==> src/rtl/led_matrix_pkg.sv <==
`default_nettype none
// ============================================================================
// Module   : led_matrix_pkg
// Purpose  : Shared geometry constants and types for the LED matrix scanner.
// Revision : 1.0  initial release
// ============================================================================
package led_matrix_pkg;

    localparam int NUM_COLS = 5;
    localparam int NUM_ROWS = 7;
    localparam int IDX_W    = 3;
    localparam int PRESC_W  = 16;

    typedef logic [IDX_W-1:0] col_idx_t;

endpackage
`default_nettype wire

==> src/rtl/contador.sv <==
`default_nettype none
// ============================================================================
// Module   : contador
// Purpose  : Free-running prescaler plus 0..4 column index.
// Revision : 1.0  initial release
// ============================================================================
module contador
    import led_matrix_pkg::*;
#(
    parameter int SCAN_DIV = 1
)(
    input  logic     clk,
    input  logic     rst_n,
    output col_idx_t o_idx
);

    localparam logic [PRESC_W-1:0] c_PRESC_MAX = PRESC_W'(SCAN_DIV - 1);
    localparam logic [PRESC_W-1:0] c_PRESC_ONE = 1;
    localparam col_idx_t           c_LAST_COL  = col_idx_t'(NUM_COLS - 1);
    localparam col_idx_t           c_IDX_ONE   = 1;

    logic [PRESC_W-1:0] r_presc;
    col_idx_t           r_idx;
    logic               w_tick;
    col_idx_t           w_idx_next;

    assign w_tick = (r_presc == c_PRESC_MAX);

    // Anything at or past the last column (including upset values 5..7) recovers to 0.
    assign w_idx_next = (r_idx >= c_LAST_COL) ? '0 : r_idx + c_IDX_ONE;

    always_ff @(posedge clk) begin
        if (!rst_n) begin
            r_presc <= '0;
            r_idx   <= '0;
        end else begin
            r_presc <= w_tick ? '0 : r_presc + c_PRESC_ONE;
            if (w_tick) begin
                r_idx <= w_idx_next;
            end
        end
    end

    assign o_idx = r_idx;

endmodule
`default_nettype wire

==> src/rtl/demux_1x5.sv <==
`default_nettype none
// ============================================================================
// Module   : demux_1x5
// Purpose  : Column index plus enable to one-hot active-high column drives.
// Revision : 1.0  initial release
// ============================================================================
module demux_1x5
    import led_matrix_pkg::*;
(
    input  logic                i_en,
    input  col_idx_t            i_idx,
    output logic [NUM_COLS-1:0] o_cols
);

    always_comb begin
        o_cols = '0;
        if (i_en) begin
            case (i_idx)
                3'd0:    o_cols[0] = 1'b1;
                3'd1:    o_cols[1] = 1'b1;
                3'd2:    o_cols[2] = 1'b1;
                3'd3:    o_cols[3] = 1'b1;
                3'd4:    o_cols[4] = 1'b1;
                default: o_cols    = '0;
            endcase
        end
    end

endmodule
`default_nettype wire

==> src/rtl/mux_5x1.sv <==
`default_nettype none
// ============================================================================
// Module   : mux_5x1
// Purpose  : Selects one column's bitmap bit for a row; 0 for invalid index.
// Revision : 1.0  initial release
// ============================================================================
module mux_5x1
    import led_matrix_pkg::*;
(
    input  logic [NUM_COLS-1:0] i_bits,
    input  col_idx_t            i_sel,
    output logic                o_bit
);

    always_comb begin
        o_bit = 1'b0;
        case (i_sel)
            3'd0:    o_bit = i_bits[0];
            3'd1:    o_bit = i_bits[1];
            3'd2:    o_bit = i_bits[2];
            3'd3:    o_bit = i_bits[3];
            3'd4:    o_bit = i_bits[4];
            default: o_bit = 1'b0;
        endcase
    end

endmodule
`default_nettype wire

==> src/rtl/led_matrix_scan.sv <==
`default_nettype none
// ============================================================================
// Module   : led_matrix_scan
// Purpose  : 5x7 LED matrix column scanner with active-low row drives.
// Revision : 1.0  initial release
// ============================================================================
module led_matrix_scan
    import led_matrix_pkg::*;
#(
    parameter int SCAN_DIV = 1
)(
    input  logic       clock,
    input  logic       reset_n,
    input  logic       enable,
    input  logic [6:0] mapa0,
    input  logic [6:0] mapa1,
    input  logic [6:0] mapa2,
    input  logic [6:0] mapa3,
    input  logic [6:0] mapa4,
    output logic       c0,
    output logic       c1,
    output logic       c2,
    output logic       c3,
    output logic       c4,
    output logic       l0,
    output logic       l1,
    output logic       l2,
    output logic       l3,
    output logic       l4,
    output logic       l5,
    output logic       l6
);

    col_idx_t            w_idx;
    logic [NUM_COLS-1:0] w_cols;
    logic [NUM_ROWS-1:0] w_row_sel;
    logic [NUM_ROWS-1:0] w_rows_n;

    contador #(
        .SCAN_DIV (SCAN_DIV)
    ) u_contador (
        .clk   (clock),
        .rst_n (reset_n),
        .o_idx (w_idx)
    );

    demux_1x5 u_demux (
        .i_en   (enable),
        .i_idx  (w_idx),
        .o_cols (w_cols)
    );

    // Row i takes bit (6-i) of every column bitmap; bit 6 is the top row.
    generate
        for (genvar i = 0; i < NUM_ROWS; i++) begin : g_row
            logic [NUM_COLS-1:0] w_bits;
            assign w_bits = {mapa4[NUM_ROWS-1-i], mapa3[NUM_ROWS-1-i],
                             mapa2[NUM_ROWS-1-i], mapa1[NUM_ROWS-1-i],
                             mapa0[NUM_ROWS-1-i]};
            mux_5x1 u_mux (
                .i_bits (w_bits),
                .i_sel  (w_idx),
                .o_bit  (w_row_sel[i])
            );
            assign w_rows_n[i] = enable ? ~w_row_sel[i] : 1'b1;
        end
    endgenerate

    assign {c0, c1, c2, c3, c4} = {w_cols[0], w_cols[1], w_cols[2], w_cols[3], w_cols[4]};
    assign {l0, l1, l2, l3, l4, l5, l6} = {w_rows_n[0], w_rows_n[1], w_rows_n[2], w_rows_n[3],
                                           w_rows_n[4], w_rows_n[5], w_rows_n[6]};

endmodule
`default_nettype wire

==> config.mk <==
export PLATFORM = asap7
export DESIGN_NAME = led_matrix_scan
export DESIGN_NICKNAME = d
export VERILOG_FILES = /design/src/rtl/led_matrix_pkg.sv /design/src/rtl/contador.sv /design/src/rtl/demux_1x5.sv /design/src/rtl/mux_5x1.sv /design/src/rtl/led_matrix_scan.sv
export SDC_FILE = /design/constraint.sdc
export NUM_CORES = 1
export LEC_CHECK = 0
export BUFFER_PORTS_ARGS = -buffer_cell BUFx2_ASAP7_75t_R
export CAP_MARGIN = 10
export CORE_UTILIZATION = 40
export CORNER = TC
export CTS_BUF_LIST = BUFx2_ASAP7_75t_R
export CTS_CLUSTER_SIZE = 28
export DETAILED_ROUTE_END_ITERATION = 8
export GPL_ROUTABILITY_DRIVEN = 0
export PLACE_DENSITY = 0.77
export RECOVER_POWER = 25
export SLEW_MARGIN = 0
export SYNTH_ARGS = -nofsm -noshare
export SYNTH_HDL_FRONTEND = slang
export SYNTH_SLANG_ARGS = --single-unit
==> constraint.sdc <==
# times in ps, capacitances in fF
create_clock -name clock -period 660 [get_ports clock]
set_input_delay 132 -clock clock [delete_from_list [all_inputs] [get_ports clock]]
set_output_delay 132 -clock clock [all_outputs]
set_load 0.5 [all_outputs]
==> flow_summary.json, run 1 <==
{
  "status": "completed",
  "cts_sinks": 19,
  "ys_types": 20,
  "vias": 1517,
  "clock_path_buffers": 2,
  "finalCritPeriodShare": 0.715,
  "die_w_microns": 8.49,
  "swShare": 0.266,
  "p_int_uw": 50.7,
  "r2r_start": "u_contador.r_presc[2]$_SDFF_PP0_",
  "p_comb_frac": 0.253,
  "crit_fanout": 14,
  "cts_resized": 0,
  "seqPwrFrac": 0.518,
  "cts_buffers": 3,
  "io_pins": 50,
  "fin_crit_ps": 472,
  "leakagePower_uw": 0.0185,
  "drt_iter0_drc": 21,
  "synth-seq-cells": 19,
  "instances_no_fill": 228,
  "cp_data_required_time_ps": 528,
  "dr_wl_m4_microns": 31,
  "ys_warn_count": 1,
  "final_cell_mix": "52 x BUFx2, 19 x AND3x1, 19 x NAND2x1, 19 x DFFHQNx1, 15 x AND2x2",
  "ff2ff_path_depth": 5,
  "first_pass_iters": 2,
  "multi_input_area_sq_um": 10.7,
  "fp-row-count": 23,
  "path_delay_family": "flip-flops",
  "port_buffers": 49,
  "dp.cells": 224,
  "wl_m3_microns": 176,
  "dieArea_sq_um": 72.1,
  "dr.max_layer_used": "M5",
  "setup_viol": 0,
  "synth_area_sq_um": 16.9,
  "pwr-share-clk": 0.229,
  "drive_gt1_frac": 0.456,
  "drv_slew": 0,
  "cts_tree": "done",
  "worst-path-buf-inv": 2,
  "grt_pass1_wl_microns": 621,
  "tns_ps": 0,
  "crit_path_start_kind": "flop",
  "antennaDiodeCount": 0,
  "grt_max_degree": 17,
  "drc": 0,
  "crit_path_end_kind": "output port",
  "slew_headroom": 0.671,
  "fill_cells": 225,
  "synth_seq_area_share": 0.329,
  "drv_cap": 0,
  "grt-ovfl-total": 0,
  "cp-startpoint": "u_contador.o_idx[1]$_SDFFE_PN0P_",
  "crit_chain": "INVx1, AND3x1, AO222x2, NAND2x1, BUFx2",
  "setup.worst_path.class": "reg -> out",
  "hpwlAfterDp_microns": 305,
  "clk_latency_ps": 47,
  "holdBufCountCts": 0,
  "whs_path_depth": 2,
  "regToRegSetupSlack_ps": 343,
  "post_synth.cell_area_avg_sq_um": 0.125,
  "holdCritStartpoint": "u_contador.r_presc[10]$_SDFF_PP0_",
  "start_util": 0.422,
  "slowest_delay_ps": 96,
  "h-tree-depth": 1,
  "grt_pass1_vias": 1448,
  "final_common_cell": "BUFx2",
  "tightest_slew_ps": 105,
  "power_density_mw_per_mm2": 3200,
  "synthXorXnorAreaFrac": 0.0190,
  "clk_pin_slew_ps": 33,
  "syn2layout_area_growth_pct": 28.2,
  "hold_viol": 0,
  "fin_skew_ps": 3.60,
  "vdd_drop_max_v": 0.000810,
  "synth_comb_area_leader": "simple AND/OR/NAND/NOR gates",
  "cp_slowest_cell": "DFFHQNx1",
  "die_y_microns": 8.49,
  "via_per_inst": 6.65,
  "power_switching_uw": 18.4,
  "wirelength_microns": 386,
  "fin_nets": 221,
  "wl_per_cell_microns": 1.69,
  "cp_num_cells": 5,
  "cts_setup_buffers": 0,
  "hold_end": "u_contador.r_presc[10]$_SDFF_PP0_",
  "design.core.area_sq_um": 39.9,
  "syn_inst": 135,
  "seq_area_sq_um": 5.54,
  "grt_usage": 0.0682,
  "hp-class": "reg -> reg",
  "synthSimpleGateAreaFrac": 0.421,
  "drtAntennaViolNets": 0,
  "synth_fa_ha_area_frac": 0,
  "wl_m2_microns": 145,
  "fmax_mhz": 2120,
  "synth_nets": 173,
  "rsz0062_at_grt": "no",
  "root_buffer": "BUFx2",
  "arrival_ps": 340,
  "worstReg2RegEnd": "u_contador.r_presc[14]$_SDFF_PP0_",
  "synth_compound_gate_area_share": 0.197
}
## final cells by class
class / count / area share
multi-input cells: 107 / 0.497
inverters: 3 / 0.00607
clock buffers: 3 / 0.0101
well taps: 46 / 0.0621
repair buffers: 49 / 0.165
clock inverters: 1 / 0.00270
flip-flops and latches: 19 / 0.256
## how the worst max path moves through the flow
stage,end,slack [ps]
CTS,l4,189
floorplan,l4,282
global route,l0,174
finish,l3,188
detailed placement,l4,239
global placement,l4,242
## power by group through the flow
stage | combinational (uW) | clock, uW | sequential, uW
floorplan | 12.2 | 0 | 36.3
global placement | 17.2 | 0 | 37.3
detailed placement | 17.5 | 0 | 37.3
CTS | 17.5 | 15.9 | 35.8
global route | 18.2 | 16.9 | 35.9
finish | 17.5 | 15.8 | 35.8
## synth_stat cells
master	number	area [sq um]
AND3x2	1	0.102
XOR2x2	2	0.321
AND5x1	3	0.350
OR5x1	1	0.117
OA211x2	2	0.233
BUFx2	6	0.437
OAI21x1	2	0.233
OR2x2	4	0.350
INVx1	3	0.131
AO21x1	10	0.875
AND3x1	19	1.66
NAND2x1	19	1.66
AO222x2	6	1.05
AO22x1	6	0.787
AND2x2	15	1.31
AO221x1	1	0.146
OR4x1	4	0.408
AND4x1	6	0.612
OR3x1	6	0.525
DFFHQNx1	19	5.54
## stage by stage
stage	worst slack, ps	hold slack [ps]	total power [uW]	cell area, sq um	utilization
4_1_cts	189	69.0	69.2	21.6	0.541
6_report	188	69.8	69.1	21.6	0.541
5_1_grt	174	71.1	71.0	21.6	0.541
2_1_floorplan	282	66.2	48.4	16.9	-
3_5_place_dp	239	69.6	54.8	21.3	0.535
3_3_place_gp	242	68.8	54.5	21.3	0.535
## worst register-to-register path, stage delays in order, from the launching register on
cell	delay, ps
DFFHQNx1	70
OR5x1	65
OR4x1	57
OR4x1	56
XOR2x2	40
AND2x2	19
## kinds of logic (layout without fill, tap and decap cells)
kind of cell	after synthesis	count (layout)
simple gates	78	78
compound gates	27	27
flops	19	19
buf+inv	9	56
xor+xnor	2	2
## sequential cells by signal (all words and copies together), names as in the netlist
register	count
u_contador.r_presc	16
u_contador.o_idx	3
## metal layers
| layer | vias up | track usage |
|---|---|---|
| M6 | 0 | 0 |
| M7 | - | 0 |
| M2 | 796 | 0.143 |
| M5 | 0 | 0.0506 |
| M3 | 88 | 0.128 |
| M1 | 602 | - |
| M4 | 31 | 0.0149 |
Power figures use the tool's default switching activity.
==> inputs of run 2 (changes only) <==
==> constraint.sdc (replaced) <==
# times in ps, capacitances in fF
create_clock -name clock -period 483 [get_ports clock]
set_input_delay 96.6 -clock clock [delete_from_list [all_inputs] [get_ports clock]]
set_output_delay 96.6 -clock clock [all_outputs]
set_load 0.5 [all_outputs]
==> flow_summary.json, run 2 (synthesis gave the netlist of run 1 again) <==
{
  "cts_resized": 0,
  "port_buffers": 49,
  "grt_usage": 0.0648,
  "multi_input_area_sq_um": 10.7,
  "holdCritStartpoint": "u_contador.r_presc[10]$_SDFF_PP0_",
  "h-tree-depth": 1,
  "hpwlAfterDp_microns": 305,
  "finalCritPeriodShare": 0.881,
  "crit_path_start_kind": "flop",
  "instances_no_fill": 228,
  "clk_pin_slew_ps": 32,
  "grt_pass1_vias": 1476,
  "fin_skew_ps": 3.20,
  "setup.worst_path.class": "reg -> out",
  "worstReg2RegEnd": "u_contador.r_presc[14]$_SDFF_PP0_",
  "drc": 0,
  "fmax_mhz": 2350,
  "tns_ps": 0,
  "grt-ovfl-total": 0,
  "power_density_mw_per_mm2": 4390,
  "slew_headroom": 0.658,
  "p_comb_frac": 0.251,
  "arrival_ps": 329,
  "fill_cells": 214,
  "setup_viol": 0,
  "cp_data_required_time_ps": 386,
  "drive_gt1_frac": 0.456,
  "first_pass_iters": 3,
  "fp-row-count": 23,
  "hold_end": "u_contador.r_presc[10]$_SDFF_PP0_",
  "holdBufCountCts": 0,
  "die_y_microns": 8.49,
  "cts_sinks": 19,
  "vdd_drop_max_v": 0.00123,
  "root_buffer": "BUFx2",
  "clock_path_buffers": 2,
  "vias": 1471,
  "power_switching_uw": 24.2,
  "status": "completed",
  "drv_slew": 0,
  "grt_max_degree": 17,
  "seq_area_sq_um": 5.54,
  "leakagePower_uw": 0.0185,
  "largest_register_ff_count": 16,
  "swShare": 0.255,
  "detailed_place.area_sq_um": 21.3,
  "seqPwrFrac": 0.515,
  "cts_tree": "done",
  "final_area_sq_um": 21.6,
  "fin_crit_ps": 426,
  "fin_nets": 221,
  "top_register": "u_contador.r_presc",
  "crit_fanout": 14,
  "grt_pass1_wl_microns": 601,
  "p_int_uw": 70.8,
  "hp-class": "reg -> reg",
  "start_util": 0.422,
  "dp.cells": 224,
  "final_common_cell": "BUFx2",
  "syn2layout_area_growth_pct": 28.3,
  "clk_latency_ps": 45,
  "wirelength_microns": 379,
  "pwr-share-clk": 0.235,
  "hold_viol": 0,
  "tightest_slew_ps": 110,
  "whs_path_depth": 2,
  "cts_setup_buffers": 0,
  "ff2ff_path_depth": 5,
  "drtAntennaViolNets": 0,
  "final_cell_mix": "53 x BUFx2, 19 x AND3x1, 19 x NAND2x1, 19 x DFFHQNx1, 15 x AND2x2",
  "cts_buffers": 3,
  "design.core.area_sq_um": 39.9,
  "dieArea_sq_um": 72.1,
  "die_w_microns": 8.49,
  "rsz0062_at_grt": "no",
  "power.total_uw": 95.0,
  "drt_iter0_drc": 28,
  "regToRegSetupSlack_ps": 167,
  "crit_path_end_kind": "output port",
  "antennaDiodeCount": 0,
  "wl_per_cell_microns": 1.66,
  "via_per_inst": 6.45,
  "io_pins": 50,
  "r2r_start": "u_contador.r_presc[0]$_SDFF_PP0_",
  "drv_cap": 0
}
run 2: metrics by stage:
step | worst slack (ps) | hold WS (ps) | util
after global placement | 120 | 68.6 | 0.535
after global routing | 45.7 | 70.4 | 0.542
final | 57.4 | 69.7 | 0.542
after CTS | 58.5 | 69.4 | 0.542
after detailed placement | 113 | 70.7 | 0.535
after floorplan | 176 | 66.2 | -
run 2: per-layer routing:
layer	up-vias	global-route usage	wire [microns]
M7	-	0	0
M6	0	0	0
M5	0	0.0344	24
M4	29	0.0149	36
M3	74	0.136	184
M2	766	0.130	134
M1	602	-	-
run 2: worst max path at each step:
| stage | startpoint | end | slack [ps] |
|---|---|---|---|
| floorplan | mapa0[2] | l4 | 176 |
| global route | u_contador.o_idx[1]$_SDFFE_PN0P_ | l4 | 46 |
| detailed placement | u_contador.o_idx[1]$_SDFFE_PN0P_ | l4 | 113 |
| global placement | u_contador.o_idx[1]$_SDFFE_PN0P_ | l4 | 120 |
| finish | u_contador.o_idx[1]$_SDFFE_PN0P_ | l4 | 57 |
| CTS | u_contador.o_idx[1]$_SDFFE_PN0P_ | l4 | 59 |
run 2: final cells by class:
class                   instances  area share
repair buffers                 49       0.165
inverters                       3     0.00607
well taps                      46      0.0620
multi-input cells             107       0.497
flip-flops and latches         19       0.256
clock buffers                   4      0.0135
run 2: worst max-delay path, stage by stage, from the launching register on:
cell and delay [ps]:
DFFHQNx1 92, INVx1 54, AO21x1 35, AO22x1 25, AO222x2 45, NAND2x1 12, BUFx2 21
run 2: power by group through the flow:
| stage | Clock [uW] | Sequential [uW] | Combinational, uW |
|---|---|---|---|
| final | 22.3 | 48.9 | 23.8 |
| after global placement | 0 | 50.8 | 23.5 |
| after global routing | 23.9 | 48.9 | 24.7 |
| after detailed placement | 0 | 50.9 | 23.8 |
| after CTS | 22.4 | 48.8 | 23.9 |
| after floorplan | 0 | 49.6 | 16.6 |
==> inputs of run 3 (changes only) <==
==> constraint.sdc (replaced) <==
# times in ps, capacitances in fF
create_clock -name clock -period 420 [get_ports clock]
set_input_delay 84 -clock clock [delete_from_list [all_inputs] [get_ports clock]]
set_output_delay 84 -clock clock [all_outputs]
set_load 0.5 [all_outputs]
==> flow_summary.json, run 3 (synthesis gave the netlist of run 1 again) <==
{
  "status": "completed",
  "drtAntennaViolNets": 0,
  "start_util": 0.422,
  "root_buffer": "BUFx2",
  "clock_path_buffers": 2,
  "setup_slack_ps": 22.6,
  "dr.max_layer_used": "M5",
  "syn2layout_area_growth_pct": 29.3,
  "cts_sinks": 19,
  "hpwlAfterDp_microns": 303,
  "fin_crit_ps": 397,
  "vdd_drop_max_v": 0.00136,
  "slowest_delay_ps": 94,
  "wl_m2_microns": 130,
  "final_cell_mix": "52 x BUFx2, 19 x AND3x1, 19 x NAND2x1, 19 x DFFHQNx1, 15 x AND2x2",
  "dieArea_sq_um": 72.1,
  "fin_nets": 223,
  "wirelength_microns": 381,
  "port_buffers": 49,
  "vias": 1500,
  "antennaDiodeCount": 0,
  "grt_pass1_wl_microns": 619,
  "top_register": "u_contador.r_presc",
  "finalCritPeriodShare": 0.946,
  "holdBufCountCts": 0,
  "fmax_mhz": 2520,
  "final_common_cell": "BUFx2",
  "tns_ps": 0,
  "crit_chain": "INVx2, AO21x1, AO22x1, AO222x2, NAND2x1, BUFx2",
  "drive_gt1_frac": 0.467,
  "via_per_inst": 6.52,
  "fp-row-count": 23,
  "drc": 0,
  "slew_headroom": 0.718,
  "grt_max_degree": 17,
  "clk_latency_ps": 46,
  "power_density_mw_per_mm2": 4990,
  "dr_wl_m4_microns": 44,
  "first_pass_iters": 2,
  "h-tree-depth": 1,
  "tightest_slew_ps": 90.3,
  "drv_slew": 0,
  "hold_viol": 0,
  "grt-ovfl-total": 0,
  "hp-class": "in -> reg",
  "drv_cap": 0,
  "cp_slowest_cell": "DFFHQNx1",
  "cts_resized": 0,
  "cts_buffers": 3,
  "die_w_microns": 8.49,
  "crit_path_end_kind": "output port",
  "hold_ws_ps": 59.7,
  "cp_data_required_time_ps": 336,
  "rsz0062_at_grt": "no",
  "grt_usage": 0.0672,
  "clk_pin_slew_ps": 33,
  "cts_setup_buffers": 0,
  "wl_per_cell_microns": 1.66,
  "die_y_microns": 8.49,
  "final_area_sq_um": 21.8,
  "cts_tree": "done",
  "crit_fanout": 14,
  "design.core.area_sq_um": 39.9,
  "setup_viol": 0,
  "place_ws_ps": 63.7,
  "fin_skew_ps": 3.78,
  "largest_register_ff_count": 16,
  "power.total_uw": 109,
  "grt_pass1_vias": 1508,
  "drt_iter0_drc": 27,
  "wl_m3_microns": 182,
  "io_pins": 50,
  "setup.worst_path.class": "reg -> out",
  "crit_path_start_kind": "flop",
  "arrival_ps": 313,
  "detailed_place.area_sq_um": 21.5,
  "worst-path-buf-inv": 2,
  "path_delay_family": "compound AO/OA/AOI/OAI gates",
  "leakagePower_uw": 0.0189
}
## run 3: power breakdown
| group | switching, uW | internal, uW |
|---|---|---|
| Combinational | 10.8 | 18.1 |
| Sequential | 1.19 | 53.9 |
| Clock | 16.7 | 8.04 |
## run 3: worst register-to-register path, stage by stage (launching register included)
cell and delay, ps:
DFFHQNx1 72, OR5x1 63, OR4x1 57, OR4x1 56, XOR2x2 40, AND2x2 19
## run 3: routing by layer
layer / global-route usage / vias to the layer above
M1: - / 606
M2: 0.137 / 756
M3: 0.140 / 109
M4: 0.0161 / 29
M5: 0.0350 / 0
M6: 0 / 0
M7: 0 / -
## run 3: through the flow
stage	util	instances
3_5_place_dp	0.539	226
5_1_grt	0.546	230
4_1_cts	0.546	230
2_1_floorplan	-	135
3_3_place_gp	0.539	226
6_report	0.546	230
## run 3: final timing paths
check	start	to	slack, ps	cells past startpoint
max	u_contador.o_idx[1]$_SDFFE_PN0P_	l4	23	6
min	reset_n	u_contador.r_presc[1]$_SDFF_PP0_	60	2
max reg2reg	u_contador.r_presc[1]$_SDFF_PP0_	u_contador.r_presc[14]$_SDFF_PP0_	102	5
min reg2reg	u_contador.r_presc[4]$_SDFF_PP0_	u_contador.r_presc[4]$_SDFF_PP0_	68	2
## run 3: final cells by class
| type | count | area [sq um] |
|---|---|---|
| clock buffers | 3 | 0.219 |
| clock inverters | 1 | 0.0583 |
| fillers | 210 | 18.1 |
| inverters | 3 | 0.146 |
| multi-input cells | 107 | 10.7 |
| flip-flops and latches | 19 | 5.54 |
| well taps | 46 | 1.34 |
| repair buffers | 51 | 3.75 |
